$ cat src/rtl/mipspipe_mem_arbiter.sv
// Arbiter/sequencer sharing one single-port memory between the IF and MEM pipeline stages.
// Define ARB_RR_EN to alternate tie grants; default is fixed data-over-instruction priority.
module mipspipe_mem_arbiter #(
    parameter int unsigned ADDR_W      = 10,
    parameter int unsigned WAIT_CYCLES = 1
) (
    input  logic              clock,
    input  logic              reset,
    input  logic              if_req,
    input  logic [31:0]       if_addr,
    output logic [31:0]       if_rdata,
    output logic              if_ready,
    input  logic              dm_req,
    input  logic              dm_we,
    input  logic [31:0]       dm_addr,
    input  logic [31:0]       dm_wdata,
    output logic [31:0]       dm_rdata,
    output logic              dm_ready,
    output logic              mem_en,
    output logic              mem_we,
    output logic [ADDR_W-1:0] mem_addr,
    output logic [31:0]       mem_wdata,
    input  logic [31:0]       mem_rdata,
    output logic              busy,
    output logic              grant_d,
    output logic              misalign
);

    typedef enum logic [1:0] {StIdle, StBusy, StDone} state_e;

    state_e            state_q, state_d;
    logic [3:0]        cnt_q, cnt_d;
    logic              sel_q;
    logic [ADDR_W-1:0] addr_q;
    logic              we_q;
    logic [31:0]       wdata_q;
    logic [31:0]       rdata_q;
    logic              misalign_q, misalign_d;

    logic              grant;
    logic              win_dm;
    logic [31:0]       win_addr;
    logic              last_cycle;

`ifdef ARB_RR_EN
    logic last_dm_q;

    // On a tie, serve whichever port did not get the most recent completed access.
    assign win_dm = (if_req && dm_req) ? ~last_dm_q : dm_req;

    always_ff @(posedge clock) begin
        if (reset) begin
            last_dm_q <= 1'b0;
        end else if (state_q == StDone) begin
            last_dm_q <= sel_q;
        end
    end
`else
    assign win_dm = dm_req;
`endif

    assign grant      = (state_q == StIdle) && (if_req || dm_req);
    assign win_addr   = win_dm ? dm_addr : if_addr;
    assign last_cycle = (state_q == StBusy) && (cnt_q == 4'd0);

    always_comb begin
        state_d    = state_q;
        cnt_d      = cnt_q;
        misalign_d = 1'b0;
        unique case (state_q)
            StIdle: begin
                if (grant) begin
                    state_d    = StBusy;
                    cnt_d      = 4'(WAIT_CYCLES);
                    misalign_d = (win_addr[1:0] != 2'b00);
                end
            end
            StBusy: begin
                if (cnt_q != 4'd0) begin
                    cnt_d = cnt_q - 4'd1;
                end else begin
                    state_d = StDone;
                end
            end
            StDone: state_d = StIdle;
            default: state_d = StIdle;
        endcase
    end

    always_ff @(posedge clock) begin
        if (reset) begin
            state_q    <= StIdle;
            cnt_q      <= 4'd0;
            sel_q      <= 1'b0;
            addr_q     <= '0;
            we_q       <= 1'b0;
            wdata_q    <= 32'd0;
            rdata_q    <= 32'd0;
            misalign_q <= 1'b0;
        end else begin
            state_q    <= state_d;
            cnt_q      <= cnt_d;
            misalign_q <= misalign_d;
            if (grant) begin
                sel_q   <= win_dm;
                addr_q  <= win_addr[ADDR_W+1:2];
                we_q    <= win_dm && dm_we;
                wdata_q <= win_dm ? dm_wdata : 32'd0;
            end
            if (last_cycle && !we_q) begin
                rdata_q <= mem_rdata;
            end
        end
    end

    assign busy      = (state_q != StIdle);
    assign mem_en    = (state_q == StBusy);
    assign mem_we    = last_cycle && we_q;
    assign mem_addr  = addr_q;
    assign mem_wdata = wdata_q;
    assign grant_d   = sel_q;
    assign misalign  = misalign_q;
    assign if_ready  = (state_q == StDone) && !sel_q;
    assign dm_ready  = (state_q == StDone) && sel_q;
    assign if_rdata  = if_ready ? rdata_q : 32'd0;
    assign dm_rdata  = dm_ready ? rdata_q : 32'd0;

    // Address bits above the memory size are intentionally ignored.
    logic unused_addr_bits;
    assign unused_addr_bits = ^{if_addr[31:ADDR_W+2], dm_addr[31:ADDR_W+2]};

endmodule

$ cat config.mk
export PLATFORM = asap7
export DESIGN_NAME = mipspipe_mem_arbiter
export DESIGN_NICKNAME = d
export VERILOG_FILES = /design/src/rtl/mipspipe_mem_arbiter.sv
export SDC_FILE = /design/constraint.sdc
export NUM_CORES = 1
export LEC_CHECK = 0
export BUFFER_PORTS_ARGS = -buffer_cell BUFx3_ASAP7_75t_R
export CAP_MARGIN = 20
export CORE_ASPECT_RATIO = 0.9
export CORE_MARGIN = 1.2
export CORE_UTILIZATION = 45
export CORNER = WC
export DETAILED_ROUTE_END_ITERATION = 8
export GPL_TIMING_DRIVEN = 0
export PLACE_DENSITY = 0.9
export SLEW_MARGIN = 25
export SYNTH_ARGS = -nofsm -noshare
export SYNTH_HDL_FRONTEND = slang
export SYNTH_SLANG_ARGS = --single-unit
export TNS_END_PERCENT = 20
$ cat constraint.sdc
# times in ps, capacitances in fF
create_clock -name clock -period 700 [get_ports clock]
set_input_delay 70 -clock clock [delete_from_list [all_inputs] [get_ports clock]]
set_output_delay 70 -clock clock [all_outputs]
set_load 1 [all_outputs]
==> key figures, run 1 <==
Yosys
  – Share of the synthesized area in the top cell type: 39.54%
  – Post-Synthesis Net Count: between 600 and 700
  – Synth async-reset ratio: 0%
  – Post-synth top area cell: DFFHQNx1_ASAP7_75t_R
  – Largest cells by area after synthesis: DFFHQNx1_ASAP7_75t_R 40%, NOR2x1_ASAP7_75t_R 9.1%, OA211x2_ASAP7_75t_R 8.2%, BUFx6f_ASAP7_75t_R 7.6%, AND2x2_ASAP7_75t_R 6.6%
  – Cell count after synthesis: 481
  – Cell area after technology mapping: between 60 and 70 µm²
  – Ys flop type: DFFHQNx1_ASAP7_75t_R
  – Number of distinct library cells after synthesis: 23
  – Flip-flop and latch count after synthesis: a little over 80
  – Most used standard cells in the synthesized netlist: 83 x DFFHQNx1_ASAP7_75t_R, 64 x NOR2x1_ASAP7_75t_R, 54 x INVx1_ASAP7_75t_R, 46 x AND2x2_ASAP7_75t_R, 45 x NAND2x1_ASAP7_75t_R
  – Average size of a mapped cell: 0.1272 µm²
  – Most frequent cell after synthesis: DFFHQNx1_ASAP7_75t_R
  – Warning count from the yosys run: 1
  – Sequential area share after synthesis: roughly two fifths

Power and ir drop
  – Maximum vdd ir drop: ~1.7 mV
  – Power, Total: 0.0003408 W
  – Leakage: approximately 1400 nW
  – Power density over the cells: between 4000 and 5000 mW/mm²

CTS
  – Post-CTS clock slew at the launch and capture registers of the worst setup and hold paths: approximately 40 ps
  – TritonCTS clock tree: built
  – Clock latency on the worst-skew pair: 96 ps
  – Post-CTS resize count: 0
  – Deepest level of the CTS H-tree: 3
  – CTS max path bufs: 2
  – Buffer cell driving the clock tree root: BUFx4_ASAP7_75t_R
  – CTS Hold Buffers Added: 1
  – Clk sinks: 83
  – Post-CTS Setup Inserts: 0
  – Number of CTS-inserted buffers: 9

Routing
  – Wire length per cell after detailed routing: 1.958 µm
  – Drt first-iter violations: 96
  – Total vias in the final route: 4,960
  – Drt total wl: ~1500 µm
  – DRC violations left: 0
  – Post-route ant nets: 0
  – Pre-Repair DR Iteration Count: 4
  – Via count normalized by instance count: about 6.3

Worst setup path
  – Worst path required time: between 600 and 700 ps
  – Type of the worst setup path: flop to primary output
  – Maximum fanout encountered on the critical timing path: 10
  – Data arrival time at the worst-slack endpoint: 470 ps
  – Worst R2R Setup Slack: around 280 ps
  – Cell-by-cell listing of the critical path: INVx1, OR3x1, BUFx2, BUFx2, NOR2x1, BUFx3
  – Endpoint of the lowest-slack register-to-register path: rdata_q[28]$_SDFFE_PP0P_
  – Cell occurring most often along the worst timing path: BUFx2_ASAP7_75t_R
  – Maximum single-stage delay on the critical path: around 110 ps
  – Cells on worst reg2reg path: 7
  – Type of origin of the critical path: flop
  – Slowest cell on the critical path: DFFHQNx1_ASAP7_75t_R
  – Worst reg2reg path startpoint: state_q[1]$_SDFFE_PP0P_
  – Endpoint kind of the worst setup timing path: primary output

Final layout
  – Layout net count: between 800 and 900
  – Final Non-Filler Cells: between 700 and 800
  – Number of antenna cells inserted: 0
  – Layout overhead on the synthesized area: 37.78%
  – Fill cell instance count of the final layout: slightly below 700
  – Proportion of layout cells with a drive suffix above 1: a little under three fifths
  – Final core utilization: 63.98%

Floorplan
  – Die Span X: ~15 µm
  – Starting density of the core: between 40% and 50%
  – Core area: approximately 130 µm²
  – Height of the die: 13.46 µm
  – Die Footprint: a little under 200 µm²
  – I/O pin cnt: around 250
  – Floorplan row count: 40

Placed design
  – Number of input and output port buffers inserted: about 200
  – Cell count after placement: between 700 and 800
  – Detailed placement HPWL: ~1300 µm
  – Routability congestion estimate from global placement: 0.5508

Global routing
  – Total global-route track usage: 9.342%
  – Remaining global-route overflow: 0
  – First-pass GRT wire length: about 2300 µm
  – Maximum number of pins on one net before global-route repair: 15
  – Number of global-route vias before repair: 4,891

Timing
  – Worst-Margin Slew: roughly 120 ps
  – Final worst hold slack: roughly 13 ps
  – Final period util: just under 80%
  – Fmax: roughly 1900 MHz
  – Headroom to the max-slew limit: 61.48%
  – Fin Clk Skew: between 7 and 8 ps
  – Final setup violation count: 0
  – Final count of pins violating max slew: 0
  – Setup Total Neg Slack: 0 ps
  – Unrepaired setup endpoints after global routing: false
  – Clock period minus final worst setup slack: between 500 and 600 ps
  – Final hold viol count: 0

Worst hold path
  – Instance count along the most critical hold path: 3
  – Min-delay src: reset
  – Endpoint of the worst hold-timing path: cnt_q[1]$_SDFFE_PP0P_
  – Path category of the worst min-delay check: input port to flop

Flow run
  – Max-cap violations: 0

Status
  – Result of the run: finished, final reports clean
[cell usage in the layout (no fill, tap or decap), types with 3 or more instances in the layout]
cell type and count:
AND2x2_ASAP7_75t_R 46, AND3x1_ASAP7_75t_R 3, AO21x1_ASAP7_75t_R 10, AO32x1_ASAP7_75t_R 33, BUFx12f_ASAP7_75t_R 3, BUFx2_ASAP7_75t_R 41
BUFx24_ASAP7_75t_R 3, BUFx3_ASAP7_75t_R 210, BUFx4_ASAP7_75t_R 9, BUFx6f_ASAP7_75t_R 32, DFFHQNx1_ASAP7_75t_R 83, INVx1_ASAP7_75t_R 54
NAND2x1_ASAP7_75t_R 45, NOR2x1_ASAP7_75t_R 64, OA211x2_ASAP7_75t_R 43, OR3x1_ASAP7_75t_R 6
[power by group]
group | switching, W | total [W] | internal [W]
logic | 0.0000376 | 0.0000977 | 0.0000590
registers | 0.0000114 | 0.000141 | 0.000130
clock network | 0.0000397 | 0.000102 | 0.0000620
total | 0.0000887 | 0.000341 | 0.000251
[sequential cells by signal (all words and copies together) (netlist names)]
name       count
misalign       1
rdata_q       32
grant_d        1
we_q           1
state_q        2
mem_wdata     32
cnt_q          4
mem_addr      10
[worst max-delay path, delay by kind of cell (launching register included)]
kind                   cells  cell delay, ps
buffers and inverters      4             182
DFF                        1             115
and+or+nand+nor            2              76
[layout make-up]
type	count	area (µm²)	area share, %
multi-input combinational	264	25.84	30.64
sequential	83	24.20	28.70
timing repair buffer	206	18.01	21.35
buffer	80	8.806	10.44
clock buffer	14	2.639	3.129
inverter	54	2.362	2.801
tap	80	2.333	2.766
clock inverter	2	0.1458	0.1729
[routing by layer]
layer	wire length (µm)	GRT usage [%]	part of all wire (%)	vias up
M4	262	7.287	17	87
M2	542	18.29	35	2526
M6	0	0	0	0
M5	83	3.922	5.4	0
M1	-	-	-	1975
M7	0	0	0	-
M3	645	16.89	42	372
[worst max path at each step]
| stage | from | to | cells past startpoint | slack [ps] |
|---|---|---|---|---|
| 3_5_place_dp | state_q[0]$_SDFFE_PP0P_ | dm_rdata[25] | 6 | 265 |
| 4_1_cts | state_q[0]$_SDFFE_PP0P_ | dm_rdata[25] | 6 | 154 |
| 3_3_place_gp | state_q[0]$_SDFFE_PP0P_ | dm_rdata[28] | 6 | 274 |
| 5_1_grt | state_q[0]$_SDFFE_PP0P_ | dm_rdata[25] | 6 | 131 |
| 2_1_floorplan | state_q[1]$_SDFFE_PP0P_ | rdata_q[10]$_SDFFE_PP0P_ | 7 | 311 |
| 6_report | state_q[0]$_SDFFE_PP0P_ | dm_rdata[25] | 6 | 160 |
[stage by stage]
stage / setup WS (ps) / instance area, µm²
finish: 159.7 / 84.33
global route: 131.4 / 84.33
CTS: 153.6 / 84.33
detailed placement: 265.3 / 81.47
global placement: 273.8 / 81.47
floorplan: 310.5 / 61.21
[logic make-up after synthesis]
logic type	share of synthesized area (%)
simple gates	24.73
buf+inv	18.25
compound gates	17.48
flops	39.54
Power figures use the tool's default switching activity.
==> run 2, diff against run 1 <==
--- a/config.mk
+++ b/config.mk
@@ -5,11 +5,12 @@
 export SDC_FILE = /design/constraint.sdc
 export NUM_CORES = 1
 export LEC_CHECK = 0
+export ABC_AREA = 1
 export BUFFER_PORTS_ARGS = -buffer_cell BUFx3_ASAP7_75t_R
 export CAP_MARGIN = 20
 export CORE_ASPECT_RATIO = 0.9
 export CORE_MARGIN = 1.2
-export CORE_UTILIZATION = 45
+export CORE_UTILIZATION = 44
 export CORNER = WC
 export DETAILED_ROUTE_END_ITERATION = 8
 export GPL_TIMING_DRIVEN = 0
==> constraint.sdc (replaced) <==
# times in ps, capacitances in fF
create_clock -name clock -period 490 [get_ports clock]
set_input_delay 49 -clock clock [delete_from_list [all_inputs] [get_ports clock]]
set_output_delay 49 -clock clock [all_outputs]
set_load 1 [all_outputs]
==> run 2 against run 1 <==
Against the previous run: sequential share of layout area fell by 2.3 points; highest routed layer unchanged; clock skew fell by 0.53 ps; non-clock buffer count rose by 23; largest power group unchanged; final cell count rose by 12%.
==> key figures, run 2 <==
Status
  – Result of the run: finished, final reports clean

Yosys
  – Largest cells by area after synthesis: DFFHQNx1_ASAP7_75t_R 37%, AND2x2_ASAP7_75t_R 14%, NOR2x2_ASAP7_75t_R 7.7%, AOI22x1_ASAP7_75t_R 7.5%, OAI21x1_ASAP7_75t_R 6.0%
  – Cell area after technology mapping: 64.55 µm² (+5.5%)
  – Most frequent cell after synthesis: AND2x2_ASAP7_75t_R
  – Share of the synthesized area in the top cell type: 37.50% (-2.0 points)
  – Sequential area share after synthesis: 37.50% (-2.0 points)
  – Number of distinct library cells after synthesis: 25 (+8.7%)
  – Most used standard cells in the synthesized netlist: 103 x AND2x2_ASAP7_75t_R, 85 x INVx1_ASAP7_75t_R, 83 x DFFHQNx1_ASAP7_75t_R, 36 x NOR2x1_ASAP7_75t_R, 34 x NOR2x2_ASAP7_75t_R
  – Cell count after synthesis: 506 (+5.2%)
  – Post-synth top area cell: DFFHQNx1_ASAP7_75t_R
  – Warning count from the yosys run: 1 (unchanged)
  – Synth async-reset ratio: 0% (unchanged)
  – Flip-flop and latch count after synthesis: 83 (unchanged)
  – Post-Synthesis Net Count: 639 (+4.1%)
  – Average size of a mapped cell: 0.1276 µm² (+0.25%)
  – Ys flop type: DFFHQNx1_ASAP7_75t_R

Floorplan
  – Die Footprint: 210.6 µm² (+6.5%)
  – Height of the die: 13.89 µm (+3.2%)
  – Floorplan row count: 41 (+2.5%)
  – Core area: 140.5 µm² (+6.6%)
  – Starting density of the core: 45.95% (-0.49 points)
  – Die Span X: 15.17 µm (+3.2%)
  – I/O pin cnt: 246 (unchanged)

Final layout
  – Proportion of layout cells with a drive suffix above 1: 62.41% (+6.4 points)
  – Final core utilization: 65.35% (+1.4 points)
  – Register area: 24.20 µm² (unchanged)
  – Fill cell instance count of the final layout: 656 (-4.2%)
  – Layout net count: 926 (+11%)
  – Most frequent cells in the layout: 212 x BUFx3_ASAP7_75t_R, 103 x AND2x2_ASAP7_75t_R, 87 x BUFx2_ASAP7_75t_R, 85 x INVx1_ASAP7_75t_R, 83 x DFFHQNx1_ASAP7_75t_R
  – Area occupied by multi-input gates: 32.92 µm² (+27%)
  – Most common cell after layout, fill and taps aside: BUFx3_ASAP7_75t_R
  – Number of antenna cells inserted: 0 (unchanged)
  – Layout overhead on the synthesized area: 42.22%

CTS
  – Buffer cell driving the clock tree root: BUFx4_ASAP7_75t_R
  – Clock latency on the worst-skew pair: 94 ps (-2 ps)
  – Post-CTS clock slew at the launch and capture registers of the worst setup and hold paths: 39 ps (about the same)
  – Deepest level of the CTS H-tree: 3 (unchanged)
  – Clk sinks: 83 (unchanged)
  – Number of CTS-inserted buffers: 9 (unchanged)
  – TritonCTS clock tree: built
  – CTS max path bufs: 2 (unchanged)

Global routing
  – Maximum number of pins on one net before global-route repair: 14 (-1)
  – Remaining global-route overflow: 0 (unchanged)
  – First-pass GRT wire length: 2565 µm (+9.7%)
  – Total global-route track usage: 9.363% (+0.021 points)
  – Number of global-route vias before repair: 5,457 (+12%)

Timing
  – Unrepaired setup endpoints after global routing: false
  – Fmax: ~2100 MHz
  – Headroom to the max-slew limit: 66.69% (+5.2 points)
  – Final count of pins violating max slew: 0 (unchanged)
  – Fin Clk Skew: 6.666 ps (-0.5330 ps)
  – Setup Total Neg Slack: 0 ps (unchanged)
  – Final worst hold slack: 5.339 ps (-7.375 ps)
  – Worst-Margin Slew: 106.6 ps (-16.66 ps)
  – Final setup violation count: 0 (unchanged)
  – Final period util: 95.14%
  – Clock period minus final worst setup slack: about 470 ps
  – Post-route setup slack: 23.80 ps (-135.9 ps)
  – Final hold viol count: 0 (unchanged)

Flow run
  – Max-cap violations: 0 (unchanged)

Worst setup path
  – Cells on worst reg2reg path: 8 (+1)
  – Type of origin of the critical path: flop
  – Worst path required time: 441 ps (-189 ps)
  – Type of the worst setup path: flop to primary output
  – Data arrival time at the worst-slack endpoint: 417 ps (-53 ps)
  – Maximum fanout encountered on the critical timing path: 10 (unchanged)
  – Endpoint kind of the worst setup timing path: primary output

Placed design
  – Number of input and output port buffers inserted: 204 (-0.49%)
  – Detailed placement HPWL: 1269 µm (+1.3%)
  – Worst-case setup slack after placement: 107.6 ps (-157.7 ps)
  – Routability congestion estimate from global placement: 0.5615 (+1.9%)

Power and ir drop
  – Power density over the cells: 5020 mW/mm² (+24%)
  – Maximum vdd ir drop: 1.890 mV (+14%)
  – Power, Total: 0.0004609 W (+35%)
  – Leakage: 1393 nW (+2.6%)

Worst hold path
  – Instance count along the most critical hold path: 4 (+1)
  – Path category of the worst min-delay check: input port to flop

Routing
  – DRC violations left: 0 (unchanged)
  – Pre-Repair DR Iteration Count: 4 (unchanged)
  – Drt total wl: 1637 µm (+6.8%)
  – Via count normalized by instance count: 5.983 (-5.6%)
  – Post-route ant nets: 0 (unchanged)
  – Drt first-iter violations: 65 (-32%)
  – Total vias in the final route: 5,265 (+6.1%)
  – Wire length per cell after detailed routing: 1.860 µm (-5.0%)
==> run 2: changes by cell type after synthesis, moves of 5 or more <==
cell	delta
BUFx6f_ASAP7_75t_R	-27
OR3x1_ASAP7_75t_R	-6
BUFx2_ASAP7_75t_R	-25
OA21x2_ASAP7_75t_R	+22
OAI21x1_ASAP7_75t_R	+32
NOR2x1_ASAP7_75t_R	-28
AO32x1_ASAP7_75t_R	-33
NOR2x2_ASAP7_75t_R	+34
AND2x2_ASAP7_75t_R	+57
OA211x2_ASAP7_75t_R	-42
NAND3x1_ASAP7_75t_R	+5
NAND2x1_ASAP7_75t_R	-40
INVx1_ASAP7_75t_R	+31
AOI22x1_ASAP7_75t_R	+33
==> run 2: cell type report <==
| class | instances | area share [%] |
|---|---|---|
| inverters | 87 | 4.209 |
| clock buffers | 13 | 1.652 |
| multi-input cells | 303 | 35.86 |
| well taps | 82 | 2.605 |
| flip-flops and latches | 83 | 26.37 |
| repair buffers | 276 | 25.16 |
| clock inverters | 3 | 0.2382 |
| plain buffers | 33 | 3.907 |
==> run 2: worst paths after layout <==
path | to | slack [ps] | startpoint
setup / recovery | if_rdata[24] | 24 | state_q[0]$_SDFFE_PP0P_
hold / removal | mem_wdata[14]$_SDFFE_PP0P_ | 5 | dm_wdata[14]
setup reg to reg | mem_wdata[9]$_SDFFE_PP0P_ | 102 | state_q[1]$_SDFFE_PP0P_
hold reg to reg | mem_wdata[0]$_SDFFE_PP0P_ | 100 | mem_wdata[0]$_SDFFE_PP0P_
==> run 2: cell families after synthesis <==
group,count (synthesis),share of synthesized area (%)
flip-flops,83,37.50
AO/OA/AOI/OAI,108,19.97
AND/OR/NAND/NOR,195,31.01
buffers and inverters,120,11.52
==> run 2: per-layer routing <==
layer | GRT usage [%] | up-vias | wire length, µm
M4 | 5.086 | 100 | 219
M7 | 0 | - | 0
M2 | 18.47 | 2651 | 582
M6 | 0 | 0 | 0
M3 | 18.67 | 388 | 747
M5 | 3.768 | 0 | 88
M1 | - | 2126 | -
==> run 2: report_power, final <==
group          switching (W)  total (W)  internal [W]
Combinational      0.0000821   0.000167     0.0000838
Clock              0.0000528  0.0000985     0.0000456
Sequential        0.00000904   0.000195      0.000186
==> run 2: through the flow <==
step                cell area [µm²]  std cells
floorplan                     64.55        506
finish                        91.80        880
CTS                           91.56        877
detailed placement            84.78        792
global placement              84.78        792
global route                  91.80        880
==> run 2: what timing repair did <==
item,in CTS,in global routing
hold buffers,69,2
gates resized for setup,1,1
setup buffers,0,1
hold endpoints to repair,65,3
gates cloned,0,0
pin swaps,0,0
endpoints found under the setup margin,10,30
==> run 2: critical path, cell delays in order, from the launching register on <==
cell,delay (ps)
DFFHQNx1_ASAP7_75t_R,116
AND3x1_ASAP7_75t_R,76
BUFx2_ASAP7_75t_R,64
AND2x2_ASAP7_75t_R,42
BUFx3_ASAP7_75t_R,26
==> run 3, diff against run 2 <==
--- a/config.mk
+++ b/config.mk
@@ -5,12 +5,11 @@
 export SDC_FILE = /design/constraint.sdc
 export NUM_CORES = 1
 export LEC_CHECK = 0
-export ABC_AREA = 1
 export BUFFER_PORTS_ARGS = -buffer_cell BUFx3_ASAP7_75t_R
-export CAP_MARGIN = 20
+export CAP_MARGIN = 25
 export CORE_ASPECT_RATIO = 0.9
 export CORE_MARGIN = 1.2
-export CORE_UTILIZATION = 44
+export CORE_UTILIZATION = 43
 export CORNER = WC
 export DETAILED_ROUTE_END_ITERATION = 8
 export GPL_TIMING_DRIVEN = 0
==> run 3 against run 2 <==
Against the previous run: wire length fell by 6.3%; clock power is 29% higher; worst hold slack got worse by 0.19 ps; sequential power rose by 4%; register-to-register slack lost 38 ps; worst setup slack improved by 0.27 ps; first-iteration DRC count rose by 130%; largest cell class is now non-clock buffers; highest routed layer unchanged.
==> key figures, run 3 (same netlist as run 1, synthesis figures left out) <==
Worst setup path
  – Critical path buffer and inverter count: 4 (+2)
  – Maximum fanout encountered on the critical timing path: 10 (unchanged)
  – Type of origin of the critical path: flop
  – Kind of cell adding the most delay to the critical path: buffers and inverters
  – Endpoint kind of the worst setup timing path: primary output
  – Slowest cell on the critical path: DFFHQNx1_ASAP7_75t_R
  – Data arrival time at the worst-slack endpoint: 417 ps (about the same)
  – Worst path required time: 441 ps (about the same)
  – Maximum single-stage delay on the critical path: 87 ps (-29 ps)
  – Type of the worst setup path: flop to primary output
  – Cell occurring most often along the worst timing path: BUFx3_ASAP7_75t_R
  – Cell-by-cell listing of the critical path: INVx1, OR3x1, BUFx2, BUFx3, NOR2x1, BUFx3

Placed design
  – Routability congestion estimate from global placement: 0.5277 (-6.0%)
  – Detailed placement HPWL: 1250 µm (-1.5%)
  – Number of input and output port buffers inserted: 205 (+0.49%)

Routing
  – Via count normalized by instance count: 6.316 (+5.6%)
  – Wire length per cell after detailed routing: 1.947 µm (+4.6%)
  – Post-route ant nets: 0 (unchanged)
  – Total vias in the final route: 4,977 (-5.5%)
  – Drt total wl: 1534 µm (-6.3%)
  – Pre-Repair DR Iteration Count: 4 (unchanged)
  – DRC violations left: 0 (unchanged)
  – Drt first-iter violations: 147 (+130%)

CTS
  – Post-CTS clock slew at the launch and capture registers of the worst setup and hold paths: 38 ps (about the same)
  – Number of CTS-inserted buffers: 9 (unchanged)
  – CTS max path bufs: 2 (unchanged)
  – TritonCTS clock tree: built
  – Clk sinks: 83 (unchanged)
  – Clock latency on the worst-skew pair: 94 ps (about the same)
  – Buffer cell driving the clock tree root: BUFx4_ASAP7_75t_R
  – Deepest level of the CTS H-tree: 3 (unchanged)

Floorplan
  – Die Span X: 14.98 µm (-1.3%)
  – Die Footprint: 205.4 µm² (-2.5%)
  – Floorplan row count: 41 (unchanged)
  – Starting density of the core: 44.13% (-1.8 points)
  – Core area: 138.7 µm² (-1.3%)
  – I/O pin cnt: 246 (unchanged)
  – Height of the die: 13.72 µm (-1.2%)

Final layout
  – Final core utilization: 60.81% (-4.5 points)
  – Most common cell after layout, fill and taps aside: BUFx3_ASAP7_75t_R
  – Layout overhead on the synthesized area: 37.78%
  – Proportion of layout cells with a drive suffix above 1: 56.23% (-6.2 points)
  – Number of antenna cells inserted: 0 (unchanged)
  – Most frequent cells in the layout: 216 x BUFx3_ASAP7_75t_R, 83 x DFFHQNx1_ASAP7_75t_R, 64 x NOR2x1_ASAP7_75t_R, 54 x INVx1_ASAP7_75t_R, 46 x AND2x2_ASAP7_75t_R
  – Layout net count: 835 (-9.8%)

Timing
  – Unrepaired setup endpoints after global routing: false
  – Final hold viol count: 0 (unchanged)
  – Final setup violation count: 0 (unchanged)
  – Fmax: 2146 MHz (about the same)
  – Final period util: 95.09% (about the same)
  – Setup Total Neg Slack: 0 ps (unchanged)
  – Final count of pins violating max slew: 0 (unchanged)
  – Clock period minus final worst setup slack: 465.9 ps (-0.2650 ps)
  – Worst-Margin Slew: 126.9 ps (+20.28 ps)
  – Headroom to the max-slew limit: 60.35% (-6.3 points)
  – Fin Clk Skew: 6.393 ps (-0.2734 ps)

Power and ir drop
  – Maximum vdd ir drop: 2.437 mV (+29%)
  – Leakage: 1356 nW (-2.6%)
  – Power density over the cells: 5558 mW/mm² (+11%)

Global routing
  – Maximum number of pins on one net before global-route repair: 14 (unchanged)
  – Total global-route track usage: 9.006% (-0.36 points)
  – Remaining global-route overflow: 0 (unchanged)
  – First-pass GRT wire length: 2390 µm (-6.8%)
  – Number of global-route vias before repair: 4,837 (-11%)

Status
  – Result of the run: finished, final reports clean

Worst hold path
  – Path category of the worst min-delay check: input port to flop

Flow run
  – Max-cap violations: 0 (unchanged)
[run 3: changes by cell type in the layout (fill, tap and decap cells not counted), sizes merged, moves of 18 or more]
| cell | before | now |
|---|---|---|
| AOI22 | 33 | 0 |
| AND2 | 108 | 47 |
| OA21 | 24 | 2 |
| BUF | 322 | 304 |
| AO32 | 0 | 33 |
| INV | 90 | 55 |
| NAND2 | 7 | 45 |
| OA211 | 1 | 43 |
| OAI21 | 33 | 1 |
[run 3: cell type report]
type / count / area (µm²)
Timing Repair Buffer: 210 / 18.30
Inverter: 54 / 2.362
Buffer: 80 / 8.894
Tap cell: 82 / 2.391
Multi-Input combinational cell: 264 / 25.84
Fill cell: 680 / 54.35
Clock inverter: 1 / 0.07290
Sequential cell: 83 / 24.20
Clock buffer: 14 / 2.274
[run 3: power breakdown]
group | leakage, nW | total [W] | internal (W) | switching (W)
combinational | 1090 | 0.000141 | 0.0000849 | 0.0000545
clock | 45.1 | 0.000127 | 0.0000734 | 0.0000531
sequential | 224 | 0.000202 | 0.000186 | 0.0000157
[run 3: worst reg2reg max path, stage by stage, from the launching register on]
cell                  delay [ps]
DFFHQNx1_ASAP7_75t_R          90
BUFx2_ASAP7_75t_R             45
INVx1_ASAP7_75t_R             27
OR5x1_ASAP7_75t_R             73
BUFx6f_ASAP7_75t_R            43
BUFx12f_ASAP7_75t_R           41
NAND2x1_ASAP7_75t_R           20
OA211x2_ASAP7_75t_R           45
BUFx6f_ASAP7_75t_R            24
[run 3: what timing repair did]
action / in CTS / in global routing
resized for setup: 1 / 5
setup buffers: 1 / 1
hold buffers: 3 / 0
endpoints found under the setup margin: 60 / 51
hold endpoints to repair: 4 / 0
[run 3: layer usage]
| layer | wire length, µm | global-route usage (%) | part of all wire, % | vias up |
|---|---|---|---|---|
| M4 | 235 | 6.225 | 15 | 84 |
| M2 | 585 | 19.88 | 38 | 2553 |
| M1 | - | - | - | 1982 |
| M3 | 639 | 15.36 | 42 | 358 |
| M6 | 0 | 0 | 0 | 0 |
| M7 | 0 | 0 | 0 | - |
| M5 | 73 | 3.249 | 4.8 | 0 |
[run 3: worst paths after layout]
check | from | slack, ps | depth (start not counted) | endpoint
worst max-delay path | state_q[0]$_SDFFE_PP0P_ | 24 | 6 | dm_rdata[25]
worst min-delay path | reset | 5 | 4 | cnt_q[3]$_SDFFE_PP0P_
worst max register to register | state_q[1]$_SDFFE_PP0P_ | 64 | 8 | rdata_q[13]$_SDFFE_PP0P_
worst min register to register | cnt_q[3]$_SDFFE_PP0P_ | 102 | 2 | cnt_q[3]$_SDFFE_PP0P_
[run 3: stage by stage]
stage | instances | setup WS, ps | hold WS (ps) | power [W] | instance area, µm²
after floorplan | 481 | 100.5 | 45.53 | 0.0003081 | 61.21
after global placement | 768 | 78.35 | 73.84 | 0.0003447 | 81.53
after detailed placement | 768 | 74.23 | 74.61 | 0.0003476 | 81.53
after CTS | 787 | 7.286 | 2.374 | 0.0004704 | 84.18
after global routing | 788 | 0.9056 | 1.051 | 0.0004830 | 84.33
final | 788 | 24.06 | 5.152 | 0.0004687 | 84.33
